--- config.mk ---
export PLATFORM = asap7
export DESIGN_NAME = ex_hazard_ctrl
export DESIGN_NICKNAME = d
export VERILOG_FILES = /design/src/rtl/ex_hazard_ctrl.sv
export SDC_FILE = /design/constraint.sdc
export NUM_CORES = 1
export LEC_CHECK = 0
export BUFFER_PORTS_ARGS = -buffer_cell BUFx4_ASAP7_75t_R
export CAP_MARGIN = 20
export CORE_ASPECT_RATIO = 1.25
export CORE_MARGIN = 0.5
export CORE_UTILIZATION = 55
export CORNER = BC
export DETAILED_ROUTE_END_ITERATION = 8
export PLACE_DENSITY = 0.87
export SYNTH_ARGS = -nofsm -noshare
export SYNTH_HDL_FRONTEND = slang
export SYNTH_SLANG_ARGS = --single-unit
--- constraint.sdc ---
# times in ps, capacitances in fF
create_clock -name clk -period 324 [get_ports clk]
set_clock_uncertainty 20 [all_clocks]
set_input_delay 64.8 -clock clk [delete_from_list [all_inputs] [get_ports clk]]
set_output_delay 64.8 -clock clk [all_outputs]
set_load 0.5 [all_outputs]
--- src/rtl/ex_hazard_ctrl.sv ---
// EX-stage hazard controller: tracks EX/MEM/WB destination registers, drives the
// operand forwarding selects, stalls ID on load-use and squashes ID on taken branches.
module ex_hazard_ctrl #(
  parameter int XLEN_REGS = 5,
  parameter int CNT_W     = 16
) (
  input  logic                 clk,
  input  logic                 rst,
  input  logic                 id_valid,
  input  logic [XLEN_REGS-1:0] id_rs1,
  input  logic [XLEN_REGS-1:0] id_rs2,
  input  logic                 id_use_rs1,
  input  logic                 id_use_rs2,
  input  logic [XLEN_REGS-1:0] id_rd,
  input  logic                 id_we,
  input  logic                 id_is_load,
  input  logic                 ex_branch_taken,
  input  logic                 mem_stall,
  output logic [1:0]           fwd_a_sel,
  output logic [1:0]           fwd_b_sel,
  output logic                 stall_id,
  output logic                 flush_id,
  output logic                 ex_valid,
  output logic [CNT_W-1:0]     stall_count
);

  localparam logic [1:0] SEL_RF = 2'd0;
  localparam logic [1:0] SEL_EX = 2'd1;
  localparam logic [1:0] SEL_WB = 2'd2;

  // EX tracker entry
  logic                 ex_v, ex_use1, ex_use2, ex_we, ex_load;
  logic [XLEN_REGS-1:0] ex_rs1, ex_rs2, ex_rd;
  // MEM and WB tracker entries
  logic                 mem_v, mem_we, mem_load;
  logic [XLEN_REGS-1:0] mem_rd;
  logic                 wb_v, wb_we;
  logic [XLEN_REGS-1:0] wb_rd;

  logic mem_match_a, mem_match_b, wb_match_a, wb_match_b;
  logic load_use, advance, bubble;

  assign mem_match_a = mem_v & mem_we & (mem_rd == ex_rs1) & (ex_rs1 != '0);
  assign mem_match_b = mem_v & mem_we & (mem_rd == ex_rs2) & (ex_rs2 != '0);
  assign wb_match_a  = wb_v & wb_we & (wb_rd == ex_rs1) & (ex_rs1 != '0);
  assign wb_match_b  = wb_v & wb_we & (wb_rd == ex_rs2) & (ex_rs2 != '0);

  // A load sitting in MEM has no data yet, so it can only be forwarded from WB.
  always_comb begin
    fwd_a_sel = SEL_RF;
    if (ex_use1 && ex_rs1 != '0) begin
      if (mem_match_a && !mem_load) fwd_a_sel = SEL_EX;
      else if (wb_match_a)          fwd_a_sel = SEL_WB;
    end
  end

  always_comb begin
    fwd_b_sel = SEL_RF;
    if (ex_use2 && ex_rs2 != '0) begin
      if (mem_match_b && !mem_load) fwd_b_sel = SEL_EX;
      else if (wb_match_b)          fwd_b_sel = SEL_WB;
    end
  end

  assign load_use = ex_v & ex_load & ex_we & (ex_rd != '0) & id_valid &
                    ((id_use_rs1 & (id_rs1 == ex_rd)) | (id_use_rs2 & (id_rs2 == ex_rd)));
  assign flush_id = ex_branch_taken & ex_v & ~mem_stall;
  assign stall_id = mem_stall | (load_use & ~flush_id);
  assign ex_valid = ex_v;
  assign advance  = ~mem_stall;
  assign bubble   = flush_id | load_use;

  always_ff @(posedge clk or posedge rst) begin
    if (rst) begin
      ex_v     <= 1'b0;
      ex_use1  <= 1'b0;
      ex_use2  <= 1'b0;
      ex_we    <= 1'b0;
      ex_load  <= 1'b0;
      ex_rs1   <= '0;
      ex_rs2   <= '0;
      ex_rd    <= '0;
      mem_v    <= 1'b0;
      mem_we   <= 1'b0;
      mem_load <= 1'b0;
      mem_rd   <= '0;
      wb_v     <= 1'b0;
      wb_we    <= 1'b0;
      wb_rd    <= '0;
    end else if (advance) begin
      wb_v     <= mem_v;
      wb_we    <= mem_we;
      wb_rd    <= mem_rd;
      mem_v    <= ex_v;
      mem_we   <= ex_we;
      mem_load <= ex_load;
      mem_rd   <= ex_rd;
      if (bubble) begin
        ex_v    <= 1'b0;
        ex_use1 <= 1'b0;
        ex_use2 <= 1'b0;
        ex_we   <= 1'b0;
        ex_load <= 1'b0;
        ex_rs1  <= '0;
        ex_rs2  <= '0;
        ex_rd   <= '0;
      end else begin
        ex_v    <= id_valid;
        ex_use1 <= id_use_rs1;
        ex_use2 <= id_use_rs2;
        ex_we   <= id_we;
        ex_load <= id_is_load;
        ex_rs1  <= id_rs1;
        ex_rs2  <= id_rs2;
        ex_rd   <= id_rd;
      end
    end
  end

  always_ff @(posedge clk or posedge rst) begin
    if (rst) begin
      stall_count <= '0;
    end else if (advance && load_use && !flush_id && stall_count != '1) begin
      stall_count <= stall_count + 1'b1;
    end
  end

endmodule

After elaboration in Yosys (flattened, before gate mapping)
Cells that the tools add are included.
{ "word_totals": {"elab_cells": 75, "register_bits": 51, "in_bits": 24} }
{ "classes": {"eq_ne": 7, "bitwise": 25, "reduce_logical": 12, "mux": 14, "n_addsub": 1} }
{ "ops": {"columns": ["operator", "count"], "rows": [
  ["$eq A5 B5 Y1", 6],
  ["$and A1 B1 Y1", 20],
  ["$add A16 B1 Y16 const B", 1],
  ["$ne A16 B16 Y1 const B", 1],
  ["$mux W5", 3],
  ["$reduce_bool A5 Y1", 3],
  ["$mux W2", 6],
  ["$logic_and A1 B1 Y1", 7],
  ["$mux W1", 5],
  ["$or A1 B1 Y1", 3],
  ["$logic_not A1 Y1", 2],
  ["$not A1 Y1", 2]
]} }

Longest topological paths before layout
Gate-level depths: netlist of the first run.
{ "depth": {"ltp_word": 8, "mapped_depth": 7, "ltp_nobuf": 5} }

Worst setup path after synthesis of the first run
No wires, ideal clock.
{ "synth_path": {"kind": "input -> output", "startpoint": "input port id_rs1[0]", "endpoint": "output port stall_id", "required_ps": 239.2, "path_stages": 7, "path_slack_ps": 50.0, "path_buffers": 2, "arrival_ps": 189.2, "cell_sequence": "XOR2x2 -> AND5x1 -> AO22x1 -> BUFx3 -> NAND2x1 -> BUFx3 -> OAI21x1"} }
{ "synth_between": {"elab_chain_len": 6} }
{ "synth_rtl": {"columns": ["item", "line", "source"], "rows": [
  ["start, declared", "10", "input logic [XLEN_REGS-1:0] id_rs1,"],
  ["$eq A5 B5 Y1", "66", "((id_use_rs1 & (id_rs1 == ex_rd)) | (id_use_rs2 & (id_rs2 == ex_rd)));"],
  ["$and A1 B1 Y1", "66", null],
  ["$or A1 B1 Y1", "66", null],
  ["$and A1 B1 Y1", "65", "assign load_use = ex_v & ex_load & ex_we & (ex_rd != '0) & id_valid &"],
  ["$and A1 B1 Y1", "68", "assign stall_id = mem_stall | (load_use & ~flush_id);"],
  ["$or A1 B1 Y1", "68", null],
  ["end, declared", "21", "output logic stall_id,"]
]} }
No other way between the ends.

Final worst setup path of the first run
{ "layout_path": {"startpoint": "register ex_rd[4]", "endpoint": "output port stall_id"} }
{ "layout_between": {"elab_chain_len": 6} }
{ "layout_rtl": {"columns": ["item", "line", "source"], "rows": [
  ["start, declared", "33", "logic [XLEN_REGS-1:0] ex_rs1, ex_rs2, ex_rd;"],
  ["start signal, assigned", "115", "ex_rd <= id_rd;"],
  ["$eq A5 B5 Y1 / $reduce_bool A5 Y1 (equally long branches)", "66, 65", null],
  ["$and A1 B1 Y1 (on tied branches)", "66, 65", null],
  ["$or A1 B1 Y1 / $and A1 B1 Y1 (equally long branches)", "66, 65", null],
  ["$and A1 B1 Y1 *", "65", null],
  ["$and A1 B1 Y1 *", "68", null],
  ["$or A1 B1 Y1 *", "68", null]
]} }
Every way passes the cells marked *; elsewhere a longest branch is shown, timed or not.

==> metrics list, run 1 <==
- The tool flagged a number of max-cap violations equal to 0.
* First drt pass iteration count: 4
* Internal: around 0.35 mW
* Final weighted congestion in routability-driven placement: 0.568
- Of the total synthesized cell area, the portion taken by full adders, half adders and majority gates is 0.
- For this run, the number of Yosys warnings is 1.
- Beginning of the worst register-to-register path: ex_rd[3]
- The number of cells on the worst reg-to-reg path is 5.
* Antenna diode instance count: 0
* Cts-stage hold buffer count: 0
- Logic pwr share: 0.240
- Worst min-delay path startpoint: id_rd[4]
* Starting utilization of the core area: 0.570
- STA puts the critical path data required time at roughly 240 ps.
* Critical-path maximum fanout: 4
- Tracing the worst setup path back leads to its startpoint at ex_rd[4].
- The die covers 94.1 µm².
- The compound-cell area share of the yosys netlist is 0.114.
- The critical path is of the reg2out type.
* Count of final max-slew check failures: 0
- Clock tree root buffer cell: BUFx2_ASAP7_75t_R
- Vias post-DR: slightly below 3,000
- Placeable Area: 73.0 µm²
- Mean post-synth cell area: 0.155 µm²
- The number of failing hold endpoints at the final stage was 0.
- Setup repair after global routing missed its margin: false
* Distinct cells, synth: 28
- Worst-Skew Late Latency: 42 ps
* Clock tree sinks: 51
- Drt total wl: 786 µm
* Design Power: 0.494 mW
- Worst Setup Start Kind: flip-flop
- Horizontal die dimension: approximately 8.8 µm
* Global route total overflow: 0
* Time the worst path needs with I/O delays and setup: 306 ps
- For this design the top-level I/O count stands at 47.
* End of the worst register-to-register path: stall_count[8]
- Total Neg Setup Slack: 0 ps
- Slack of the worst reg-to-reg path: 63 ps
* Share of synthesized cell area in and, or, nand and nor gates: 0.175
- Aggregate global-route resource usage: 0.106
- At the worst endpoint, the arrival time is between 200 and 250 ps.
- The share of total power dissipated in the clock network is 0.269.
- Y dimension of the die: ~11 µm
- The flow ran to the end, and the final reports show no timing, DRC or antenna violations.
- The via count of the first global-routing pass is 2,713.
- TritonCTS clock tree: done
- Site Rows: 35
* Final net count: 388
- Maximum ir drop on the vdd rail: approximately 3000 µV
* Fraction of synthesized cell area in xor and xnor cells: 0.170
- Global-route wire length before repair: 1250 µm
- Fraction of layout instances using a drive strength above 1: 0.323
- Of the total power, the share spent switching nets is 0.298.
- Drt first-iter violations: between 90 and 100
- Part of the total power dissipated in sequential elements: 0.491
- CTS built an H-tree with a depth of 2.
- After synthesis, the largest family of logic cells by area is simple AND/OR/NAND/NOR gates.
* Remaining design rule violation count: 0
- Final cell count without fillers: 435
* Pin count of the biggest net entering global routing: 52
* Sequential area share after synthesis: 0.465
- Via-to-Cell Ratio: between 6 and 7
* Flip-flop and latch count after synthesis: 51
- Final number of setup-violating endpoints: 0
* Synthesized cell area: 41.6 µm²
* Port Buffer Count: 46
- Fmax: about 3.3 GHz
* Pleak: 29.8 nW
- Area grow syn2layout: 21.9%
- Once detailed placement completed, the half-perimeter wirelength came to 582 µm.
- Power density over the cells: approximately 10000 nW/µm²
* Post-detailed-placement cell area: about 50 µm²
* Final std cell area, no fill: roughly 50 µm²
- Post-CTS setup buffer count: 0
- Tightest Pin Transition: 129 ps
* Finished Core Util: 0.695
* Placed cell count: 427
- Num CTS Buffers: 5
- STA classifies the critical path endpoint as an output port.
- Post-route clock period utilization: 0.944
- The min-delay analysis places its worst path in the category in2reg.
- Rel. slew slack: 0.597
- The cell count after synthesis came out at 269.
- The worst hold path terminates at ex_rd[4].
- The analysis attributes to net switching a power of 0.147 mW.
- No sink is reached through more buffers than the 2 on the longest clock path.
* Worst Hold Path Cells: 2
- Detail Route Antenna Nets: 0
- Final-layout fill cell count: 383
- Clock transition at path regs: 34 ps
- Dividing the detail-routed wire length by the instance count gives 1.81 µm.
* Number of gates given a new drive strength after cts: 0
==> cells in the mapped netlist <==
master / n / area share
AND2x2_ASAP7_75t_R: 8 / 0.017
AND3x1_ASAP7_75t_R: 6 / 0.013
AND4x1_ASAP7_75t_R: 4 / 0.0098
AND4x2_ASAP7_75t_R: 9 / 0.025
AND5x1_ASAP7_75t_R: 8 / 0.022
AO21x1_ASAP7_75t_R: 1 / 0.0021
AO22x1_ASAP7_75t_R: 1 / 0.0032
AO32x1_ASAP7_75t_R: 20 / 0.056
AOI21x1_ASAP7_75t_R: 9 / 0.025
BUFx2_ASAP7_75t_R: 9 / 0.016
BUFx3_ASAP7_75t_R: 2 / 0.0042
BUFx4f_ASAP7_75t_R: 1 / 0.0028
BUFx6f_ASAP7_75t_R: 1 / 0.0035
DFFASRHQNx1_ASAP7_75t_R: 51 / 0.46
INVx1_ASAP7_75t_R: 46 / 0.048
NAND2x1_ASAP7_75t_R: 10 / 0.021
NAND3x1_ASAP7_75t_R: 1 / 0.0039
NOR2x1_ASAP7_75t_R: 9 / 0.019
OA21x2_ASAP7_75t_R: 9 / 0.022
OAI21x1_ASAP7_75t_R: 2 / 0.0056
OR3x1_ASAP7_75t_R: 5 / 0.011
OR3x2_ASAP7_75t_R: 1 / 0.0025
OR4x1_ASAP7_75t_R: 6 / 0.015
OR5x1_ASAP7_75t_R: 6 / 0.017
TIEHIx1_ASAP7_75t_R: 1 / 0.0011
XNOR2x1_ASAP7_75t_R: 11 / 0.046
XNOR2x2_ASAP7_75t_R: 11 / 0.042
XOR2x2_ASAP7_75t_R: 21 / 0.081
==> layout by cell type (no fill, tap or decap) <==
cell                      n
DFFASRHQNx1_ASAP7_75t_R  51
TIEHIx1_ASAP7_75t_R      51
INVx1_ASAP7_75t_R        46
BUFx4_ASAP7_75t_R        46
XOR2x2_ASAP7_75t_R       21
AO32x1_ASAP7_75t_R       20
XNOR2x1_ASAP7_75t_R      11
XNOR2x2_ASAP7_75t_R      11
NAND2x1_ASAP7_75t_R      10
OA21x2_ASAP7_75t_R        9
NOR2x1_ASAP7_75t_R        9
AND4x2_ASAP7_75t_R        9
AOI21x1_ASAP7_75t_R       9
AND5x1_ASAP7_75t_R        8
AND2x2_ASAP7_75t_R        8
OR5x1_ASAP7_75t_R         6
AND3x1_ASAP7_75t_R        6
OR4x1_ASAP7_75t_R         6
OR3x1_ASAP7_75t_R         5
BUFx2_ASAP7_75t_R         5
BUFx3_ASAP7_75t_R         5
AND4x1_ASAP7_75t_R        4
OAI21x1_ASAP7_75t_R       2
AO22x1_ASAP7_75t_R        1
AO21x1_ASAP7_75t_R        1
OR3x2_ASAP7_75t_R         1
NAND3x1_ASAP7_75t_R       1
BUFx8_ASAP7_75t_R         1
BUFx12_ASAP7_75t_R        1
INVx3_ASAP7_75t_R         1
==> metrics by stage <==
step	worst slack (ps)	hold slack, ps
floorplan	50.0	19.5
global placement	40.9	20.5
detailed placement	41.8	21.0
CTS	16.5	18.2
global route	9.85	16.0
finish	18.0	18.3
==> critical path, stage by stage, from the launching register on <==
cell and delay (ps):
DFFASRHQNx1_ASAP7_75t_R 58, XOR2x2_ASAP7_75t_R 29, AND5x1_ASAP7_75t_R 29, AO22x1_ASAP7_75t_R 23, NAND2x1_ASAP7_75t_R 11, OAI21x1_ASAP7_75t_R 10
BUFx4_ASAP7_75t_R 18
==> state kept, by name, summed over array words and instances, names as in the netlist <==
name and cells:
stall_count 16, ex_rd 5, ex_rs1 5, ex_rs2 5, mem_rd 5, wb_rd 5, ex_load 1, ex_use1 1
ex_use2 1, ex_valid 1, ex_we 1, mem_load 1, mem_v 1, mem_we 1, wb_v 1, wb_we 1
==> worst max path at each step <==
stage	endpoint	slack [ps]	cells after the start
floorplan	stall_id	50	7
global route	stall_id	10	6
detailed placement	stall_id	42	7
finish	stall_id	18	6
CTS	stall_id	16	6
global placement	stall_id	41	7
==> kinds of logic after synthesis <==
group | after synthesis
AOI/OAI and AO/OA | 42
xor gates and xnor gates | 43
buffers and inverters | 59
DFF | 51
other | 1
and+or+nand+nor | 73
==> cell type report <==
class / count / area (µm²) / share of cell area
clock buffer: 7 / 0.773 / 0.0152
clock inverter: 1 / 0.0729 / 0.00144
inverter: 46 / 2.01 / 0.0397
multi-input combinational: 158 / 19.1 / 0.377
sequential: 51 / 19.3 / 0.381
tap: 70 / 2.04 / 0.0403
tie: 51 / 2.23 / 0.0440
timing repair buffer: 51 / 5.13 / 0.101
==> metal layers <==
metal	vias up	GRT usage	share of wire	wire length, µm
M3	208	0.246	0.57	449
M7	-	0	0	0
M2	1626	0.216	0.31	247
M5	0	0.0296	0.033	26
M6	0	0	0	0
M4	32	0.0202	0.080	63
M1	1042	-	-	-
==> power by group through the flow <==
stage / registers (mW) / logic, mW / clock network [mW]
2_1_floorplan: 0.244 / 0.0981 / 0
3_3_place_gp: 0.248 / 0.116 / 0
3_5_place_dp: 0.248 / 0.117 / 0
4_1_cts: 0.242 / 0.118 / 0.134
5_1_grt: 0.244 / 0.122 / 0.138
6_report: 0.242 / 0.118 / 0.133
Power figures use the tool's default switching activity.
==> inputs of run 2 (changes only) <==
Settings changed: ABC_CLOCK_PERIOD_IN_PS set to 324, CORE_UTILIZATION 55 to 50, PLACE_DENSITY 0.87 to 0.81.
==> metrics list, run 2 (synthesized netlist as in run 1, its figures left out) <==
- Run status: finished, final reports clean
- Vias post-DR: 2,820 (-3.0%)
- Counting stages on the worst path, the most repeated cell is OR4x1_ASAP7_75t_R.
* Maximum ir drop on the vdd rail: 2750 µV (-8.0%)
- The measured slew at the worst slew-check pin came to 124 ps (-4.85 ps).
* Post-route clock period utilization: 0.934 (-0.0106)
- The insertion delay to the later sink of the worst-skew pair came to 42 ps (about the same).
- Reported net switching power: 0.143 mW (-2.7%)
- The number of cells on the worst hold path was 2 (unchanged).
* Worst min-delay path startpoint: id_rd[4]
- The post-CTS repair timing setup buffer count came to 0 (unchanged).
* Global route total overflow: 0 (unchanged)
* Slack of the worst reg-to-reg path: 63 ps (about the same)
- The leakage power summed over all cells was 29.7 nW (-0.27%).
- Total die area: 103 µm² (+8.9%)
* Beginning of the worst register-to-register path: ex_rd[3]
- Placeable Area: 80.9 µm² (+11%)
- Traced cell by cell, the critical path runs through XOR2x2, OR4x1, OR4x1, AND3x1, BUFx4.
* Top routing layer in use: M5
- The detailed-routing iteration count for the pre-antenna-repair pass came to 3 (-1).
- The number of cells on the worst reg-to-reg path was 5 (unchanged).
- The I/O pin count is 47 (unchanged).
- Biggest cell delay along the critical path: 60 ps (+2 ps)
* WS Path Type: reg2out
- Num CTS Buffers: 5 (unchanged)
- The chip width came to 9.16 µm (+4.3%).
* Worst EP required: 239 ps (about the same)
- TritonCTS built the clock tree.
- Hold Path Class: in2reg
- The shortest clock period the worst path allows after layout is 303 ps (-3.43 ps).
* Final number of setup-violating endpoints: 0 (unchanged)
- The area growth from synthesis to layout is 22.1%.
- Port Buffer Count: 46 (unchanged)
- Remaining design rule violation count: 0 (unchanged)
- Drt first-iter violations: 34 (-65%)
- The combinational group share of total power came to 0.243 (+0.003).
- M2 wire length: 265 µm (+7.3%)
* Tightest hold margin: 19.5 ps (+1.25 ps)
* Fraction of layout instances using a drive strength above 1: 0.323 (unchanged)
- Number of gates given a new drive strength after cts: 0 (unchanged)
- Slowest library cell on the worst path: DFFASRHQNx1_ASAP7_75t_R
- The total power density per cell area is 9540 nW/µm² (-2.0%).
- The maximum net fanout on the critical path came to 4 (unchanged).
- Global-route wire length before repair: 1220 µm (-2.8%)
- More flip-flops sit in one register than any other, and that register is stall_count.
- End of the worst register-to-register path: stall_count[12]
- Antenna diode instance count: 0 (unchanged)
* Highest-count cells in the layout ignoring fill and taps: 51 x DFFASRHQNx1_ASAP7_75t_R, 51 x TIEHIx1_ASAP7_75t_R, 46 x INVx1_ASAP7_75t_R, 46 x BUFx4_ASAP7_75t_R, 21 x XOR2x2_ASAP7_75t_R
* Cts-stage hold buffer count: 0 (unchanged)
- The final-stage net count was 388 (unchanged).
- Clock transition at path regs: 30 ps (-4 ps)
- Vias in the first global route: 2,665 (-1.8%)
- Post-DP HPWL: 527 µm (-9.5%)
- Rel. slew slack: 0.612 (+0.0152)
- The placer congestion estimate is 0.543 (-4.4%).
- The worst setup path is captured at an output port.
* Final cell count without fillers: 439 (+0.92%)
- The final count of pins violating max slew is 0 (unchanged).
* Via-to-Cell Ratio: 6.42 (-3.9%)
- The proportion of power drawn by the clock network was 0.257 (-0.012).
- Detailed-routed wire length on M4: 50 µm (-21%)
- The y dimension of the die was 11.2 µm (+4.4%).
- Level count of the clock H-tree: 2 (unchanged)
- Aggregate global-route resource usage: 0.0912 (-0.0146)
* Design Power: 0.484 mW (-1.9%)
- Arrival time at the worst endpoint: 218 ps (-3 ps)
* Clock tree root buffer cell: BUFx2_ASAP7_75t_R
- Detail Route Antenna Nets: 0 (unchanged)
* Post-Place Setup Slack: 41.4 ps (-0.391 ps)
- The internal power component is 0.342 mW (-1.5%).
* Fmax: 3.31 GHz (+1.1%)
- Final std cell area, no fill: 50.8 µm² (+0.12%)
- Setup repair after global routing missed its margin: false
* Placed cell count: 431 (+0.94%)
- Part of the total power dissipated in sequential elements: 0.499 (+0.008)
- The largest net degree at the start of global routing came to 52 (unchanged).
- The flip-flop count of the largest register after layout is 16 (unchanged).
* Post-detailed-placement cell area: 50.0 µm² (+0.23%)
- Clock tree sinks: 51 (unchanged)
- The post-layout worst setup margin is 21.5 ps (+3.43 ps).
- The final core area utilization is 0.627 (-0.0675).
- Routed WL per cell: 1.64 µm (-9.4%)
* Site Rows: 37 (+5.7%)
- The worst hold path terminates at ex_rd[4].
* Starting utilization of the core area: 0.514 (-0.0560)
- Total Neg Setup Slack: 0 ps (unchanged)
- Maximum buffer depth of the clock tree: 2 (unchanged)
- Final Hold Viols: 0 (unchanged)
- The total wire length was 719 µm (-8.5%).
- Switching share of power: 0.295 (-0.00265)
- Max cap viols: 0 (unchanged)
- Routed wire length on M3: 378 µm (-16%)
- STA classifies the critical path startpoint as a flip-flop.
==> run 2: cell count changes in the layout (fill, tap and decap cells not counted) <==
| cell | previous run | this run |
|---|---|---|
| BUFx12_ASAP7_75t_R | 1 | 0 |
| BUFx2_ASAP7_75t_R | 5 | 6 |
| BUFx8_ASAP7_75t_R | 1 | 2 |
| INVx3_ASAP7_75t_R | 1 | 0 |
==> run 2: area by class of cell <==
type | count | area [µm²]
fillers | 431 | 30.2
flip-flops and latches | 51 | 19.3
multi-input cells | 158 | 19.1
repair buffers | 51 | 5.13
tie cells | 51 | 2.23
well taps | 74 | 2.16
inverters | 46 | 2.01
clock buffers | 8 | 0.787
==> run 2: power groups by stage <==
| stage | clock [mW] | combinational, mW | sequential [mW] |
|---|---|---|---|
| after CTS | 0.126 | 0.117 | 0.242 |
| after global routing | 0.133 | 0.122 | 0.244 |
| after floorplan | 0 | 0.0981 | 0.244 |
| final | 0.125 | 0.118 | 0.242 |
| after detailed placement | 0 | 0.117 | 0.248 |
| after global placement | 0 | 0.116 | 0.248 |
==> run 2: critical path: cells and delay by family (launching register included) <==
| kind | cells | cell delay (ps) |
|---|---|---|
| and+or+nand+nor | 3 | 71 |
| DFF | 1 | 60 |
| xor gates and xnor gates | 1 | 27 |
| buffers and inverters | 1 | 17 |
==> run 2: worst max-delay path by stage <==
stage               depth (start not counted)  slack, ps      endpoint  startpoint
finish                                      5         21  fwd_a_sel[1]   mem_rd[4]
global route                                6         11      stall_id    ex_rd[0]
CTS                                         6         20      stall_id    ex_rd[0]
detailed placement                          7         41      stall_id   id_rs1[0]
global placement                            7         41      stall_id   id_rs1[0]
floorplan                                   7         50      stall_id   id_rs1[0]
==> run 2: metal layers <==
metal,track usage,vias up
M4,0.0200,33
M5,0.0305,0
M3,0.186,154
M2,0.211,1589
M1,-,1044
M7,0,-
M6,0,0
==> inputs of run 3 (changes only) <==
Settings changed: BUFFER_PORTS_ARGS -buffer_cell BUFx4_ASAP7_75t_R to -buffer_cell BUFx2_ASAP7_75t_R.
==> metrics list, run 3 (synthesized netlist as in run 1, its figures left out) <==
- The number of standard-cell rows in the floorplan came to 37 (unchanged).
* Rel. slew slack: 0.633 (+0.0205)
- Largest reg by FF count: stall_count
- Tightest Pin Transition: 118 ps (-6.56 ps)
- Fraction of layout instances using a drive strength above 1: 0.323 (unchanged)
- Y dimension of the die: 11.2 µm (unchanged)
- Vias post-DR: 2,822 (+0.071%)
* Number of gates given a new drive strength after cts: 0 (unchanged)
- Clock tree sinks: 51 (unchanged)
- The number of violations of the max-capacitance limit is 0 (unchanged).
- Time the worst path needs with I/O delays and setup: 302 ps (-0.653 ps)
- The worst setup path is launched from a flip-flop.
- First drt pass iteration count: 3 (unchanged)
- The total setup violations reported at the end of the flow was 0 (unchanged).
- For hold timing, the worst endpoint is ex_rd[0].
- The H-tree level count is 2 (unchanged).
* Final-layout fill cell count: 448 (+3.9%)
- Area grow syn2layout: 18.3%
* Placeable Area: 80.9 µm² (unchanged)
* Antenna diode instance count: 0 (unchanged)
- The critical path goes through XOR2x2, AND5x1, AO22x1, NAND2x1, OAI21x1, BUFx2.
- The clock edge transition at the registers on the reported setup and hold paths came to 35 ps (+4 ps).
- Slack of the worst reg-to-reg path: 62 ps (about the same)
- The global-route wire length before repair is 1200 µm (-1.2%).
- The worst setup path is captured at an output port.
* Pin count of the biggest net entering global routing: 52 (unchanged)
* Busiest grt layer: M2
- Maximum buffer depth of the clock tree: 2 (unchanged)
- Worst Reg-to-Reg Cells: 5 (unchanged)
- The number of design-rule violations left by the first detailed-router iteration is 62 (+82%).
- Remaining design rule violation count: 0 (unchanged)
- The endpoint identified for the worst register-to-register timing path is stall_count[12].
- The timing-limited maximum frequency was 3.31 GHz (+0.22%).
* Highest-count cells in the layout ignoring fill and taps: 52 x BUFx2_ASAP7_75t_R, 51 x DFFASRHQNx1_ASAP7_75t_R, 51 x TIEHIx1_ASAP7_75t_R
- Via-to-Cell Ratio: 6.43 (about the same)
- Pleak: 27.1 nW (-9.0%)
- The post-route clock period utilization is 0.932 (-0.00201).
* Worst-Skew Late Latency: 44 ps (+2 ps)
- Beginning of the worst register-to-register path: ex_rd[3]
- The post-route M2 wirelength was 270 µm (+1.9%).
- The tightest min-delay check is of the in2reg type.
* Biggest cell delay along the critical path: 57 ps (-4 ps)
* Critical-path maximum fanout: 4 (unchanged)
- On the critical path, the stage with the largest delay is an instance of DFFASRHQNx1_ASAP7_75t_R.
* Cell type group with the largest total delay on the critical path: flip-flops
- The fraction of M2 tracks used by global routing was 0.207 (-0.00411).
- Global route total overflow: 0 (unchanged)
- The chip width came to 9.16 µm (unchanged).
- Arrival time at the worst endpoint: 217 ps (about the same)
- The M3 global-route usage was 0.185 (-0.000613).
* Routed WL per cell: 1.64 µm (unchanged)
- Maximum ir drop on the vdd rail: 2220 µV (-19%)
* Cts-stage hold buffer count: 0 (unchanged)
- The routed length on M4 came to 50 µm (unchanged).
* Routed wire length on M3: 366 µm (-3.2%)
- Power density over the cells: 9350 nW/µm² (-2.0%)
- The worst setup path is of the reg2out kind.
- Num CTS Buffers: 5 (unchanged)
- Final weighted congestion in routability-driven placement: 0.534 (-1.6%)
* Buf/Inv on CP: 1 (unchanged)
* Starting utilization of the core area: 0.514 (unchanged)
- Number of flip-flops in the largest register: 16 (unchanged)
* Total die area: 103 µm² (unchanged)
- The total wire length was 719 µm (unchanged).
- The aggregate global-route resource usage is 0.0910 (-0.000180).
- Setup repair after global routing left no endpoint under its margin.
* Port Buffer Count: 46 (unchanged)
- The I/O pin count is 47 (unchanged).
- Count of final max-slew check failures: 0 (unchanged)
* Worst min-delay path startpoint: id_rd[0]
* Vias in the first global route: 2,640 (-0.94%)
- Post-CTS setup buffer count: 0 (unchanged)
- Clock tree root buffer cell: BUFx2_ASAP7_75t_R
* Post-DP HPWL: 529 µm (+0.30%)
- Detail Route Antenna Nets: 0 (unchanged)
- Final net count: 388 (unchanged)
- TritonCTS clock tree: done
- The number of cells on the worst hold path is 2 (unchanged).
- The number of failing hold endpoints at the final stage is 0 (unchanged).
- The M4 track demand over resource came to 0.0184 (-0.00157).
- Total Neg Setup Slack: 0 ps (unchanged)
- The library cell used most frequently in the layout, excluding fill and tap cells, is BUFx2_ASAP7_75t_R.
* Tightest hold margin: 11.0 ps (-8.54 ps)
- Run status: finished, final reports clean
- The critical path required time came to 239 ps (about the same).
run 3: cell type report:
| class | instances | area [µm²] | share of cell area |
|---|---|---|---|
| flip-flops and latches | 51 | 19.3 | 0.393 |
| multi-input cells | 158 | 19.1 | 0.388 |
| repair buffers | 51 | 3.79 | 0.0770 |
| tie cells | 51 | 2.23 | 0.0453 |
| well taps | 74 | 2.16 | 0.0439 |
| inverters | 46 | 2.01 | 0.0409 |
| clock buffers | 6 | 0.437 | 0.00889 |
| clock inverters | 2 | 0.146 | 0.00296 |
run 3: through the flow:
| stage | utilization | worst slack [ps] | cell area, µm² | instances | power [mW] |
|---|---|---|---|---|---|
| floorplan | - | 50.0 | 43.8 | 319 | 0.342 |
| global placement | 0.601 | 50.0 | 48.6 | 431 | 0.359 |
| detailed placement | 0.601 | 49.6 | 48.6 | 431 | 0.360 |
| CTS | 0.608 | 21.8 | 49.2 | 439 | 0.461 |
| global route | 0.608 | 15.8 | 49.2 | 439 | 0.474 |
| finish | 0.608 | 22.1 | 49.2 | 439 | 0.460 |
run 3: worst register-to-register path: stages (launching register included):
cell and delay, ps:
DFFASRHQNx1_ASAP7_75t_R 60, AND5x1_ASAP7_75t_R 29, OR5x1_ASAP7_75t_R 39, NOR2x1_ASAP7_75t_R 41
AND5x1_ASAP7_75t_R 40, XNOR2x2_ASAP7_75t_R 22
run 3: per-layer routing:
metal / part of all wire / vias to the layer above
M1: - / 1046
M2: 0.38 / 1567
M3: 0.51 / 173
M4: 0.070 / 36
M5: 0.045 / 0
M6: 0 / 0
M7: 0 / -
run 3: worst max path at each step:
stage,startpoint,end,slack [ps],cells past startpoint
final,ex_rd[0],stall_id,22,6
after global routing,ex_rd[4],stall_id,16,6
after CTS,ex_rd[4],stall_id,22,6
after detailed placement,id_rs1[0],stall_id,50,7
after global placement,id_rs1[0],stall_id,50,7
after floorplan,id_rs1[0],stall_id,50,7
run 3: power by group:
part	internal, mW	leakage [nW]	total, mW	switching (mW)
Clock	0.0287	0.359	0.105	0.0765
Combinational	0.0678	20.5	0.113	0.0451
Sequential	0.217	6.17	0.242	0.0255
